File: src/rtl/pipelined_control_unit_if.sv
// Control-unit bus: ID instruction fields in, per-stage control bits out.
interface pipelined_control_unit_if #(
    parameter int REG_ADDR_W = 5
);
    logic [5:0]            Opcode;
    logic [5:0]            Funct;
    logic [REG_ADDR_W-1:0] Rs;
    logic [REG_ADDR_W-1:0] Rt;
    logic [REG_ADDR_W-1:0] Rd;
    logic                  Flush;

    logic                  PC_Write;
    logic                  IFID_Write;
    logic                  Busy;
    logic                  EX_ALUSrc0;
    logic [1:0]            EX_ALUSrc1;
    logic                  EX_RegDst;
    logic                  MEM_R_Enable;
    logic                  MEM_W_Enable;
    logic [1:0]            MEM_R_Width;
    logic [1:0]            MEM_W_Width;
    logic                  WB_MemToReg;
    logic                  WB_RegWrite;
    logic [REG_ADDR_W-1:0] WB_WriteReg;
    logic                  IllegalOp;

    modport master (
        output Opcode, Funct, Rs, Rt, Rd, Flush,
        input  PC_Write, IFID_Write, Busy, EX_ALUSrc0, EX_ALUSrc1, EX_RegDst,
               MEM_R_Enable, MEM_W_Enable, MEM_R_Width, MEM_W_Width,
               WB_MemToReg, WB_RegWrite, WB_WriteReg, IllegalOp
    );

    modport slave (
        input  Opcode, Funct, Rs, Rt, Rd, Flush,
        output PC_Write, IFID_Write, Busy, EX_ALUSrc0, EX_ALUSrc1, EX_RegDst,
               MEM_R_Enable, MEM_W_Enable, MEM_R_Width, MEM_W_Width,
               WB_MemToReg, WB_RegWrite, WB_WriteReg, IllegalOp
    );
endinterface

File: src/rtl/pipelined_control_unit.sv
// MIPS 5-stage control unit: ID decode, ID/EX -> EX/MEM -> MEM/WB control
// pipeline, load-use stall, multi-cycle mul stall and flush bubbles.
module pipelined_control_unit #(
    parameter int MUL_LATENCY = 3,
    parameter int REG_ADDR_W  = 5
) (
    input  logic                     Clk,
    input  logic                     Rst,
    pipelined_control_unit_if.slave  bus
);
    localparam int CNT_W = (MUL_LATENCY > 1) ? $clog2(MUL_LATENCY) : 1;

    // Full control word carried by ID/EX; an all-zero word is a bubble.
    typedef struct packed {
        logic                  alu_src0;
        logic [1:0]            alu_src1;
        logic                  reg_dst;
        logic                  r_en;
        logic                  w_en;
        logic [1:0]            r_width;
        logic [1:0]            w_width;
        logic                  mem_to_reg;
        logic                  reg_write;
        logic [REG_ADDR_W-1:0] write_reg;
    } ex_ctrl_t;

    typedef struct packed {
        logic                  r_en;
        logic                  w_en;
        logic [1:0]            r_width;
        logic [1:0]            w_width;
        logic                  mem_to_reg;
        logic                  reg_write;
        logic [REG_ADDR_W-1:0] write_reg;
    } mem_ctrl_t;

    typedef struct packed {
        logic                  mem_to_reg;
        logic                  reg_write;
        logic [REG_ADDR_W-1:0] write_reg;
    } wb_ctrl_t;

    ex_ctrl_t   dec;
    ex_ctrl_t   idex;
    mem_ctrl_t  exmem;
    wb_ctrl_t   memwb;
    logic       dec_illegal;
    logic       dec_is_mul;
    logic       dec_is_jal;
    logic       uses_rs;
    logic       uses_rt;
    logic       illegal_q;
    logic [CNT_W-1:0] mul_cnt;

    logic       busy;
    logic       ex_load_hit;
    logic       load_use;
    logic       idex_take;

    // ID decode: control word, register usage and WriteReg resolution.
    always_comb begin
        dec         = '0;
        dec_illegal = 1'b0;
        dec_is_mul  = 1'b0;
        dec_is_jal  = 1'b0;
        uses_rs     = 1'b0;
        uses_rt     = 1'b0;
        case (bus.Opcode)
            6'b000000: begin
                uses_rs = 1'b1;
                // jr keeps every control bit at 0
                if (bus.Funct != 6'b001000) begin
                    dec.reg_dst    = 1'b1;
                    dec.alu_src1   = 2'd2;
                    dec.mem_to_reg = 1'b1;
                    dec.reg_write  = 1'b1;
                    uses_rt        = 1'b1;
                    if (bus.Funct == 6'b000000 || bus.Funct == 6'b000010) begin
                        dec.alu_src0 = 1'b1;
                        uses_rs      = 1'b0;
                    end
                end
            end
            6'b011100: begin
                dec.reg_dst    = 1'b1;
                dec.alu_src1   = 2'd2;
                dec.mem_to_reg = 1'b1;
                dec.reg_write  = 1'b1;
                dec_is_mul     = 1'b1;
                uses_rs        = 1'b1;
                uses_rt        = 1'b1;
            end
            6'b100011, 6'b100001, 6'b100000: begin
                dec.alu_src1  = 2'd1;
                dec.r_en      = 1'b1;
                dec.reg_write = 1'b1;
                dec.r_width   = (bus.Opcode == 6'b100011) ? 2'd0 :
                                (bus.Opcode == 6'b100001) ? 2'd1 : 2'd2;
                uses_rs       = 1'b1;
            end
            6'b101011, 6'b101001, 6'b101000: begin
                dec.alu_src1 = 2'd1;
                dec.w_en     = 1'b1;
                dec.w_width  = (bus.Opcode == 6'b101011) ? 2'd0 :
                               (bus.Opcode == 6'b101001) ? 2'd1 : 2'd2;
                uses_rs      = 1'b1;
                uses_rt      = 1'b1;
            end
            6'b001000, 6'b001101, 6'b001110, 6'b001010: begin
                dec.alu_src1   = 2'd1;
                dec.mem_to_reg = 1'b1;
                dec.reg_write  = 1'b1;
                uses_rs        = 1'b1;
            end
            6'b000100, 6'b000101: begin
                uses_rs = 1'b1;
                uses_rt = 1'b1;
            end
            6'b000001, 6'b000110, 6'b000111: begin
                uses_rs = 1'b1;
            end
            6'b000010: begin
                // j: no controls, no source registers
            end
            6'b000011: begin
                dec.alu_src1   = 2'd3;
                dec.mem_to_reg = 1'b1;
                dec.reg_write  = 1'b1;
                dec_is_jal     = 1'b1;
            end
            default: dec_illegal = 1'b1;
        endcase

        if (dec_is_jal)
            dec.write_reg = REG_ADDR_W'(31);
        else if (dec.reg_dst)
            dec.write_reg = bus.Rd;
        else
            dec.write_reg = bus.Rt;

        // writes to $0 are architecturally discarded
        if (dec.write_reg == '0)
            dec.reg_write = 1'b0;
    end

    // Hazard resolution, priority busy > flush > load-use.
    always_comb begin
        busy        = (mul_cnt != '0);
        ex_load_hit = idex.r_en && (idex.write_reg != '0) &&
                      (((idex.write_reg == bus.Rs) && uses_rs) ||
                       ((idex.write_reg == bus.Rt) && uses_rt));
        load_use    = !busy && !bus.Flush && ex_load_hit;
        idex_take   = !busy && !bus.Flush && !load_use;
    end

    // Mul occupancy counter: loads when a mul enters EX, counts down while busy.
    always_ff @(posedge Clk or posedge Rst) begin
        if (Rst)
            mul_cnt <= '0;
        else if (busy)
            mul_cnt <= mul_cnt - CNT_W'(1);
        else if (idex_take && dec_is_mul)
            mul_cnt <= CNT_W'(MUL_LATENCY - 1);
    end

    // Control pipeline registers; bubbles are all-zero words.
    always_ff @(posedge Clk or posedge Rst) begin
        if (Rst) begin
            idex      <= '0;
            exmem     <= '0;
            memwb     <= '0;
            illegal_q <= 1'b0;
        end else begin
            if (!busy)
                idex <= idex_take ? dec : '0;
            exmem     <= busy ? '0 : {idex.r_en, idex.w_en, idex.r_width, idex.w_width,
                                      idex.mem_to_reg, idex.reg_write, idex.write_reg};
            memwb     <= {exmem.mem_to_reg, exmem.reg_write, exmem.write_reg};
            // pulse only when the undecodable instruction actually enters EX
            illegal_q <= idex_take && dec_illegal;
        end
    end

    assign bus.PC_Write     = !(busy || load_use);
    assign bus.IFID_Write   = !(busy || load_use);
    assign bus.Busy         = busy;
    assign bus.EX_ALUSrc0   = idex.alu_src0;
    assign bus.EX_ALUSrc1   = idex.alu_src1;
    assign bus.EX_RegDst    = idex.reg_dst;
    assign bus.MEM_R_Enable = exmem.r_en;
    assign bus.MEM_W_Enable = exmem.w_en;
    assign bus.MEM_R_Width  = exmem.r_width;
    assign bus.MEM_W_Width  = exmem.w_width;
    assign bus.WB_MemToReg  = memwb.mem_to_reg;
    assign bus.WB_RegWrite  = memwb.reg_write;
    assign bus.WB_WriteReg  = memwb.write_reg;
    assign bus.IllegalOp    = illegal_q;
endmodule

File: src/flat_wrapper.sv
// flat-port wrapper written by rule: the top's interface ports become plain ports
module pipelined_control_unit_flat 
#(
    parameter int MUL_LATENCY = 3,
    parameter int REG_ADDR_W  = 5
)
  (Clk, Rst, bus_Opcode, bus_Funct, bus_Rs, bus_Rt, bus_Rd, bus_Flush, bus_PC_Write, bus_IFID_Write, bus_Busy, bus_EX_ALUSrc0, bus_EX_ALUSrc1, bus_EX_RegDst, bus_MEM_R_Enable, bus_MEM_W_Enable, bus_MEM_R_Width, bus_MEM_W_Width, bus_WB_MemToReg, bus_WB_RegWrite, bus_WB_WriteReg, bus_IllegalOp);
  pipelined_control_unit_if #(.REG_ADDR_W(REG_ADDR_W)) bus_i ();
  input  logic Clk;
  input  logic Rst;
  input wire logic [$bits(bus_i.Opcode)-1:0] bus_Opcode;
  input wire logic [$bits(bus_i.Funct)-1:0] bus_Funct;
  input wire logic [$bits(bus_i.Rs)-1:0] bus_Rs;
  input wire logic [$bits(bus_i.Rt)-1:0] bus_Rt;
  input wire logic [$bits(bus_i.Rd)-1:0] bus_Rd;
  input wire logic [$bits(bus_i.Flush)-1:0] bus_Flush;
  output wire logic [$bits(bus_i.PC_Write)-1:0] bus_PC_Write;
  output wire logic [$bits(bus_i.IFID_Write)-1:0] bus_IFID_Write;
  output wire logic [$bits(bus_i.Busy)-1:0] bus_Busy;
  output wire logic [$bits(bus_i.EX_ALUSrc0)-1:0] bus_EX_ALUSrc0;
  output wire logic [$bits(bus_i.EX_ALUSrc1)-1:0] bus_EX_ALUSrc1;
  output wire logic [$bits(bus_i.EX_RegDst)-1:0] bus_EX_RegDst;
  output wire logic [$bits(bus_i.MEM_R_Enable)-1:0] bus_MEM_R_Enable;
  output wire logic [$bits(bus_i.MEM_W_Enable)-1:0] bus_MEM_W_Enable;
  output wire logic [$bits(bus_i.MEM_R_Width)-1:0] bus_MEM_R_Width;
  output wire logic [$bits(bus_i.MEM_W_Width)-1:0] bus_MEM_W_Width;
  output wire logic [$bits(bus_i.WB_MemToReg)-1:0] bus_WB_MemToReg;
  output wire logic [$bits(bus_i.WB_RegWrite)-1:0] bus_WB_RegWrite;
  output wire logic [$bits(bus_i.WB_WriteReg)-1:0] bus_WB_WriteReg;
  output wire logic [$bits(bus_i.IllegalOp)-1:0] bus_IllegalOp;
  assign bus_i.Opcode = bus_Opcode;
  assign bus_i.Funct = bus_Funct;
  assign bus_i.Rs = bus_Rs;
  assign bus_i.Rt = bus_Rt;
  assign bus_i.Rd = bus_Rd;
  assign bus_i.Flush = bus_Flush;
  assign bus_PC_Write = bus_i.PC_Write;
  assign bus_IFID_Write = bus_i.IFID_Write;
  assign bus_Busy = bus_i.Busy;
  assign bus_EX_ALUSrc0 = bus_i.EX_ALUSrc0;
  assign bus_EX_ALUSrc1 = bus_i.EX_ALUSrc1;
  assign bus_EX_RegDst = bus_i.EX_RegDst;
  assign bus_MEM_R_Enable = bus_i.MEM_R_Enable;
  assign bus_MEM_W_Enable = bus_i.MEM_W_Enable;
  assign bus_MEM_R_Width = bus_i.MEM_R_Width;
  assign bus_MEM_W_Width = bus_i.MEM_W_Width;
  assign bus_WB_MemToReg = bus_i.WB_MemToReg;
  assign bus_WB_RegWrite = bus_i.WB_RegWrite;
  assign bus_WB_WriteReg = bus_i.WB_WriteReg;
  assign bus_IllegalOp = bus_i.IllegalOp;
  pipelined_control_unit #(.MUL_LATENCY(MUL_LATENCY), .REG_ADDR_W(REG_ADDR_W)) u_core (.Clk(Clk), .Rst(Rst), .bus(bus_i));
endmodule
File: config.mk
export PLATFORM = asap7
export DESIGN_NAME = pipelined_control_unit_flat
export DESIGN_NICKNAME = d
export VERILOG_FILES = /design/src/rtl/pipelined_control_unit_if.sv /design/src/rtl/pipelined_control_unit.sv /design/src/flat_wrapper.sv
export SDC_FILE = /design/constraint.sdc
export NUM_CORES = 1
export LEC_CHECK = 0
export ABC_CLOCK_PERIOD_IN_PS = 830
export BUFFER_PORTS_ARGS = -buffer_cell BUFx2_ASAP7_75t_R
export CORE_MARGIN = 1.2
export CORE_UTILIZATION = 60
export CORNER = TC
export DETAILED_ROUTE_END_ITERATION = 10
export PLACE_DENSITY_LB_ADDON = 0.15
export SYNTH_ARGS = -nofsm -noshare
export SYNTH_HDL_FRONTEND = slang
export SYNTH_SLANG_ARGS = --single-unit
File: constraint.sdc
# times in ps, capacitances in fF
create_clock -name Clk -period 830 [get_ports Clk]
set_input_delay 207.5 -clock Clk [delete_from_list [all_inputs] [get_ports Clk]]
set_output_delay 207.5 -clock Clk [all_outputs]
set_load 0.5 [all_outputs]
==> results.yml, run 1 <==
sta:
  timing.clock.skew_ps: 5.56
  count_of_final_setup_violators: 0
  setup_total_negative_slack_ps: 0
  max_slew_margin_pct: 52.2
  final_critical_path_required_period_ps: 651
  setup_repair_after_global_routing_missed_its_margin: "false"
  min_period_over_period_pct: 78.5
  tightest_slew_ps: 153
  final-max-slew-violation-count: 0
  fmaxAchievable_ghz: 1.54
  hold_viol: 0
clocking:
  clock_tree.buffer_depth: 2
  clk_transition_reported_paths_ps: 36
  cts_resized: 0
  cts_num_sinks: 40
  cts_root_buffer: "BUFx2"
  clock_tree_from_tritoncts: "built"
  hold_buffers: 0
  clock_network_latency_to_the_later_pin_of_the_worst_skew_pair_ps: 53
  postCtsSetupBuffers: 0
  htree_levels: 2
  cts_inserted_buffers: 5
layout:
  insertedDiodeCount: 0
  areaGrowthSynthToFinish_pct: 19.2
  multi_input_area_sq_um: 14.3
  finalInstanceArea_sq_um: 39.6
  nets: 343
  post_route_cells_drive_above_1_share_pct: 31.8
  final.fill_count: 289
  layout_common_cells: "BUFx2, INVx1, DFFASRHQNx1, TIEHIx1, AND2x2"
  regArea_sq_um: 15.2
  layout.cells.most_common: "BUFx2"
job:
  cap_viol_max_count: 0
route:
  drt-vias-per-instance: 6.02
  dr.first_iter.drc_count: 50
  first_pass_iters: 4
  dr_total_vias: 2216
  wl_um: 533
  ant_nets: 0
  wirelength_per_cell_um: 1.45
  detail_route.drc_violations: 0
die:
  core_area_sq_um: 53.9
  die_width_um: 9.84
  fp.dieH_um: 9.84
  ios: 51
  fp-row-count: 27
  start_util_pct: 61.6
  die_area_sq_um: 96.8
power:
  ir_worst_vdd_mv: 0.594
  p_comb_share_pct: 20.1
  design_power_total_mw: 0.0960
  static-leakage-power_nw: 25.9
  power_density_mw_per_mm2: 2420
  net_switching_power_mw: 0.0293
  share_seq_of_total_power_pct: 40.7
  p_clk_share_pct: 39.2
  power.internal_mw: 0.0666
  power.share.switching_pct: 30.6
logic_synthesis:
  ys_async_sr_fraction_pct: 100
  synth-warning-count: 1
  synth_seq_area_share_pct: 45.6
  avg_cell_area_syn_sq_um: 0.142
  synth_seq_cells: 40
  synth.cell_area_sq_um: 33.2
  yosys.cell_types.count: 34
  post_synth_inst_count: 234
  synthFlopType: "DFFASRHQNx1"
critical_path:
  timing.critical_path.fanout_max: 12
  worstPathRequired_ps: 623
  worst-r2r-cell-count: 5
  timing_worst_setup_path_type: "input pin to output port"
  worst_setup_path_end_kind: "output port"
  cp.arrival_ps: 444
  startpoint_type: "input pin"
placement:
  gp_routability_congestion: 0.511
  postPlaceCellArea_sq_um: 38.7
  dp.final_hpwl_um: 439
  portBuffers: 50
hold_path:
  min_delay_path_depth: 1
  worstHoldPathType: "flip-flop to flip-flop"
global_route:
  grt_max_degree: 41
  wire_length_of_the_first_global_routing_pass_um: 918
  grt_util_all_layers_pct: 7.14
  grt_remaining_overflow: 0
  first_global_vias: 2130
run_status:
  run_status: "complete, no violations"
==> critical path, cell delays in order <==
cell,delay [ps]
BUFx2,30
INVx1,39
AND5x2,48
AOI22x1,21
AO21x1,33
AND3x1,19
OA21x2,25
BUFx2,19
==> worst paths after layout <==
kind	endpoint	slack [ps]	from
hold / removal	u_core.bus.WB_WriteReg[4]	40	u_core.exmem[4]
max in group asynchronous	u_core.bus.MEM_W_Enable	604	Rst
min in group asynchronous	u_core.bus.WB_WriteReg[2]	186	Rst
setup / recovery	bus_PC_Write	179	bus_Opcode[0]
hold reg to reg	u_core.bus.WB_WriteReg[4]	40	u_core.exmem[4]
setup reg to reg	u_core.bus.EX_ALUSrc0	472	u_core.mul_cnt[0]
==> power by group through the flow <==
stage	clock, mW	sequential [mW]	combinational [mW]
after floorplan	0	0.0401	0.0150
after global placement	0	0.0403	0.0191
after detailed placement	0	0.0404	0.0192
after CTS	0.0377	0.0391	0.0192
after global routing	0.0394	0.0392	0.0204
final	0.0376	0.0391	0.0193
==> synth_stat cells (6+ instances only) <==
master / n / area share, %
INVx1: 47 / 6.2
AND3x1: 9 / 2.4
NOR2x1: 12 / 3.2
BUFx2: 11 / 2.4
AO32x1: 11 / 3.9
AND2x2: 14 / 3.7
AO21x1: 11 / 2.9
NAND2x1: 10 / 2.6
DFFASRHQNx1: 40 / 46
OAI22x1: 6 / 2.6
OR4x1: 6 / 1.8
==> metrics by stage <==
step,hold WS [ps],utilization [%],std cells,setup slack [ps]
after CTS,41.6,73.4,368,181
final,40.3,73.4,368,179
after global routing,43.6,73.4,368,171
after global placement,46.7,71.7,360,185
after floorplan,46.6,-,273,224
after detailed placement,46.9,71.7,360,182
==> state kept, by name, summed over array words and instances (netlist names) <==
signal and cells:
u_core.exmem 7, u_core.bus.MEM_W_Enable 1, u_core.mul_cnt 2, u_core.bus.MEM_R_Enable 1
u_core.bus.MEM_W_Width 2, u_core.bus.EX_ALUSrc1 2, u_core.bus.WB_RegWrite 1, u_core.bus.EX_ALUSrc0 1
u_core.bus.WB_MemToReg 1, u_core.bus.MEM_R_Width 2, u_core.bus.EX_RegDst 1, u_core.bus.WB_WriteReg 5
u_core.bus.IllegalOp 1, u_core.idex 13
==> area by class of cell <==
| class | instances | area share, % |
|---|---|---|
| multi-input cells | 127 | 36.1 |
| tie cells | 40 | 4.42 |
| flip-flops and latches | 40 | 38.3 |
| well taps | 54 | 3.98 |
| inverters | 48 | 5.41 |
| clock buffers | 8 | 2.39 |
| repair buffers | 51 | 9.43 |
==> logic make-up after synthesis <==
family | synth area share [%]
AND/OR/NAND/NOR | 19.8
XOR/XNOR | 5.05
other | 0.132
flip-flops | 45.6
buffers and inverters | 11.2
AO/OA/AOI/OAI | 18.2
==> per-layer routing <==
metal  GRT usage, %  up-vias  wire (um)
M7                0        -          0
M6                0        0          0
M5             2.92        0         21
M4             2.81       22         56
M3             13.9      136        260
M2             15.4     1177        194
M1                -      881          -
Note: power is estimated with default switching activity, not from simulation.
==> inputs of run 2 (changes only) <==
ABC_CLOCK_PERIOD_IN_PS = 602   (was 830)
CORE_UTILIZATION = 56   (was 60)
clock period = 602 ps   (was 830 ps; I/O delays follow)
==> run 2 against run 1 <==
  * Setup slack worse by 120 ps
  * Count of clock-buffer cells in the layout down 1
  * Cell count rose by 0.27%
==> results.yml, run 2 (synthesis results as in run 1) <==
critical_path:
  r2r_start: "u_core.idex[1]"
  reg_to_reg_slack_setup_ps: 278
  r2r_end: "u_core.idex[9]"
  timing_worst_setup_path_type: "input pin to output port"
  startpoint_type: "input pin"
  worst_setup_path_end_kind: "output port"
  timing.critical_path.fanout_max: 12
  worstPathRequired_ps: 452
  worst-r2r-cell-count: 7
  cp.arrival_ps: 389
power:
  static-leakage-power_nw: 25.7
  power_density_mw_per_mm2: 3110
  design_power_total_mw: 0.123
  ir_worst_vdd_mv: 0.955
global_route:
  grt_max_degree: 41
  grt_remaining_overflow: 0
  wire_length_of_the_first_global_routing_pass_um: 943
  first_global_vias: 2064
  grt_util_all_layers_pct: 7.12
layout:
  layout.cells.most_common: "BUFx2"
  finalInstanceArea_sq_um: 39.5
  insertedDiodeCount: 0
  largest_register: "u_core.idex"
  nets: 344
  areaGrowthSynthToFinish_pct: 18.7
  flip_flop_count_of_the_largest_register_all_copies_and_words_added: 13
  layout_common_cells: "BUFx2, INVx1, DFFASRHQNx1, TIEHIx1, AND2x2"
  post_route_cells_drive_above_1_share_pct: 32.1
  post_layout_nonfiller_instances: 369
hold_path:
  worstHoldPathType: "flip-flop to flip-flop"
  hp-start: "u_core.exmem[2]"
  timing.hold.worst_endpoint: "u_core.bus.WB_WriteReg[2]"
  min_delay_path_depth: 1
job:
  cap_viol_max_count: 0
sta:
  timing.clock.skew_ps: 4.28
  hold_viol: 0
  tightest_slew_ps: 121
  final-max-slew-violation-count: 0
  final_critical_path_required_period_ps: 540
  setup_total_negative_slack_ps: 0
  fmaxAchievable_ghz: 1.85
  count_of_final_setup_violators: 0
  min_period_over_period_pct: 89.7
  max_slew_margin_pct: 62.2
  setup_repair_after_global_routing_missed_its_margin: "false"
die:
  die_width_um: 10.1
  fp-row-count: 27
  die_area_sq_um: 102
  core_area_sq_um: 55.5
  ios: 51
  fp.dieH_um: 10.1
  start_util_pct: 59.9
clocking:
  hold_buffers: 0
  cts_root_buffer: "BUFx2"
  clock_network_latency_to_the_later_pin_of_the_worst_skew_pair_ps: 53
  postCtsSetupBuffers: 0
  clk_transition_reported_paths_ps: 34
  htree_levels: 2
  cts_resized: 0
  cts_inserted_buffers: 5
  cts_num_sinks: 40
  clock_tree_from_tritoncts: "built"
  clock_tree.buffer_depth: 2
route:
  wl_um: 554
  dr.first_iter.drc_count: 13
  ant_nets: 0
  detail_route.drc_violations: 0
  drt-vias-per-instance: 6.04
  dr_total_vias: 2228
  first_pass_iters: 2
  wirelength_per_cell_um: 1.50
placement:
  postPlaceCellArea_sq_um: 38.7
  place.detailed.instances: 361
  portBuffers: 50
  dp.final_hpwl_um: 446
  gp_routability_congestion: 0.527
run_status:
  run_status: "complete, no violations"
[run 2: cell types whose count changed in the layout (fill, tap and decap cells not counted), sizes merged]
cell | before | now
INV | 48 | 49
[run 2: critical path, cell delays in order]
cell,delay (ps)
BUFx2,30
INVx1,40
AND5x2,48
AOI22x1,21
AO21x1,33
AND3x1,20
OA21x2,25
BUFx2,19
[run 2: worst max-delay path by stage]
stage	startpoint	endpoint	slack (ps)	depth (start not counted)
6_report	bus_Opcode[0]	bus_IFID_Write	62	8
5_1_grt	bus_Opcode[0]	bus_IFID_Write	57	8
4_1_cts	bus_Opcode[0]	bus_IFID_Write	65	8
3_5_place_dp	bus_Opcode[0]	bus_IFID_Write	65	8
3_3_place_gp	bus_Opcode[0]	bus_IFID_Write	72	8
2_1_floorplan	bus_Funct[2]	bus_PC_Write	110	7
[run 2: power breakdown]
| part | internal [mW] | total [mW] | switching (mW) |
|---|---|---|---|
| combinational | 0.0124 | 0.0266 | 0.0142 |
| sequential | 0.0516 | 0.0539 | 0.00232 |
| clock | 0.0177 | 0.0423 | 0.0246 |
| total | 0.0817 | 0.123 | 0.0411 |
[run 2: final cells by class]
cell class                 instances  area [sq um]
inverter                          48          2.14
clock buffer                       7         0.642
fill                             312          16.1
clock inverter                     1        0.0729
tap                               54          1.57
tie                               40          1.75
multi-input combinational        127          14.3
timing repair buffer              52          3.82
sequential                        40          15.2
[run 2: metrics by stage]
step	hold WS (ps)	setup WS, ps	util, %
after floorplan	46.6	110	-
after global placement	46.6	71.6	69.8
after detailed placement	47.1	65.2	69.8
after CTS	44.4	65.4	71.1
after global routing	45.8	57.3	71.1
final	43.9	62.2	71.1
[run 2: layer usage]
layer | track usage [%] | up-vias | routed length [um]
M7 | 0 | - | 0
M6 | 0 | 0 | 0
M5 | 2.60 | 0 | 18
M4 | 3.06 | 19 | 66
M3 | 13.3 | 132 | 264
M2 | 16.2 | 1191 | 204
M1 | - | 886 | -
==> inputs of run 3 (changes only) <==
ABC_AREA = 1   (was default)
CORE_MARGIN = 1   (was 1.2)
==> run 3 against run 2 <==
  * Core utilization decreased by 2.3 points
  * Die area fell by 5.6%
  * Setup slack better by 0.95 ps
  * Cell count increased by 3.5%
  * Final area grew 2.5%
  * Count of clock-buffer cells in the layout is the same
  * Sequential power up 0.7%
  * Worst hold slack worse by 2.9 ps
  * Routed wire length shrank 5.1%
  * Critical path type unchanged
  * Largest power group unchanged
==> results.yml, run 3 <==
run_status:
  run_status: "complete, no violations"
layout:
  post_route_cells_drive_above_1_share_pct: 28.5
  flip_flop_count_of_the_largest_register_all_copies_and_words_added: 13
  layout_common_cells: "BUFx2, INVx1, DFFASRHQNx1, TIEHIx1, NOR2x1"
  nets: 355
  largest_register: "u_core.idex"
  layout.cells.most_common: "BUFx2"
  insertedDiodeCount: 0
  areaGrowthSynthToFinish_pct: 18.2
sta:
  final_critical_path_setup_slack_ps: 63.1
  count_of_final_setup_violators: 0
  finalHoldWorstSlack_ps: 41.0
  final_critical_path_required_period_ps: 539
  fmaxAchievable_ghz: 1.86
  setup_repair_after_global_routing_missed_its_margin: "false"
  min_period_over_period_pct: 89.5
  max_slew_margin_pct: 61.0
  hold_viol: 0
  setup_total_negative_slack_ps: 0
  timing.clock.skew_ps: 5.12
  tightest_slew_ps: 125
  final-max-slew-violation-count: 0
job:
  cap_viol_max_count: 0
clocking:
  cts_inserted_buffers: 5
  postCtsSetupBuffers: 0
  hold_buffers: 0
  cts_resized: 0
  htree_levels: 2
  clock_tree.buffer_depth: 2
  cts_num_sinks: 40
  clock_network_latency_to_the_later_pin_of_the_worst_skew_pair_ps: 52
  clk_transition_reported_paths_ps: 35
  cts_root_buffer: "BUFx2"
  clock_tree_from_tritoncts: "built"
critical_path:
  worst_setup_path_end_kind: "output port"
  timing.critical_path.fanout_max: 10
  reg_to_reg_slack_setup_ps: 289
  worst-r2r-cell-count: 7
  worstPathRequired_ps: 452
  timing_worst_setup_path_type: "input pin to output port"
  cp.arrival_ps: 388
  startpoint_type: "input pin"
  r2r_end: "u_core.mul_cnt[1]"
  r2r_start: "u_core.idex[0]"
global_route:
  grt_util_all_layers_pct: 7.24
  wire_length_of_the_first_global_routing_pass_um: 909
  first_global_vias: 2032
  grt_max_degree: 41
  grt_remaining_overflow: 0
power:
  power_density_mw_per_mm2: 3070
  design_power_total_mw: 0.124
  static-leakage-power_nw: 26.2
  ir_worst_vdd_mv: 1.30
logic_synthesis:
  post_synthesis_share_of_cell_area_spent_on_full_adders_half_adders_and_majority_gates_pct: 0
  synthSimpleGateAreaFrac_pct: 25.4
  ys_async_sr_fraction_pct: 100
  synthDominantCellAreaShare_pct: 44.3
  synthTopCellsByArea: "DFFASRHQNx1, NOR2x1, INVx1"
  synth.most_common_cell: "INVx1"
  most_instantiated_cells_after_synthesis: "INVx1, DFFASRHQNx1, NOR2x1"
  post_synth_inst_count: 241
  synth_seq_cells: 40
  synth_xor_area_share_pct: 3.75
  avg_cell_area_syn_sq_um: 0.142
  synth.cell_area_sq_um: 34.2
  yosys.cell_types.count: 31
  synth_seq_area_share_pct: 44.3
  netlist.top_cell.by_area: "DFFASRHQNx1"
  synth_compound_area_share_pct: 14.6
  synthFlopType: "DFFASRHQNx1"
  synth-warning-count: 1
  largest_family_of_logic_cells_by_synthesized_area: "simple AND/OR/NAND/NOR gates"
placement:
  dp.final_hpwl_um: 425
  portBuffers: 50
  dp_worst_setup_slack_ps: 63.3
  gp_routability_congestion: 0.526
hold_path:
  timing.hold.worst_endpoint: "u_core.bus.WB_RegWrite"
  worstHoldPathType: "flip-flop to flip-flop"
  hp-start: "u_core.exmem[5]"
  min_delay_path_depth: 1
die:
  ios: 51
  die_area_sq_um: 96.4
  fp-row-count: 28
  die_width_um: 9.82
  fp.dieH_um: 9.82
  start_util_pct: 58.2
  core_area_sq_um: 58.8
route:
  dr.first_iter.drc_count: 38
  detail_route.drc_violations: 0
  dr_total_vias: 2140
  wl_um: 526
  ant_nets: 0
  first_pass_iters: 3
  wirelength_per_cell_um: 1.38
  drt-vias-per-instance: 5.60
==> run 3: area by class of cell <==
type / count / area (sq um)
timing repair buffer: 53 / 3.91
inverter: 51 / 2.30
tie: 40 / 1.75
multi-input combinational: 134 / 15.0
sequential: 40 / 15.2
clock inverter: 1 / 0.0729
fill: 332 / 18.3
clock buffer: 7 / 0.642
tap: 56 / 1.63
==> run 3: logic make-up (layout without fill, tap and decap cells) <==
| group | Yosys count | after routing |
|---|---|---|
| and+or+nand+nor | 86 | 86 |
| buffers and inverters | 66 | 112 |
| AOI/OAI and AO/OA | 40 | 40 |
| DFF | 40 | 40 |
| xor gates and xnor gates | 8 | 8 |
| other | 1 | 40 |
==> run 3: stage by stage <==
step                      utilization [%]  area, sq um  instances
final                                68.8         40.5        382
after global routing                 68.8         40.5        382
after CTS                            68.8         40.5        382
after detailed placement             67.6         39.7        374
after global placement               67.6         39.7        374
after floorplan                         -         35.9        280
==> run 3: worst max-delay path by stage <==
stage	endpoint	startpoint	cells past startpoint	slack, ps
floorplan	bus_PC_Write	bus_Opcode[0]	10	103
global placement	bus_IFID_Write	bus_Opcode[0]	10	67
detailed placement	bus_IFID_Write	bus_Opcode[0]	10	63
CTS	bus_IFID_Write	bus_Opcode[0]	10	64
global route	bus_PC_Write	bus_Opcode[0]	10	53
finish	bus_IFID_Write	bus_Opcode[0]	10	63
==> run 3: critical path, stage by stage <==
cell and delay, ps:
BUFx2 35, NOR2x2 29, INVx4 14, OR3x1 36, NAND2x1 16, NOR2x1 15, AOI21x1 14, OAI21x1 26
OA21x2 33, BUFx2 19
==> run 3: per-layer routing <==
layer	GRT usage, %	wire length (um)
M2	15.5	184
M3	14.3	261
M4	3.16	56
M5	2.60	24
M6	0	0
M7	0	0
==> run 3: power breakdown <==
| group | internal (mW) | total (mW) | switching (mW) |
|---|---|---|---|
| clock | 0.0177 | 0.0422 | 0.0245 |
| combinational | 0.0118 | 0.0277 | 0.0158 |
| sequential | 0.0519 | 0.0543 | 0.00245 |
| total | 0.0814 | 0.124 | 0.0428 |
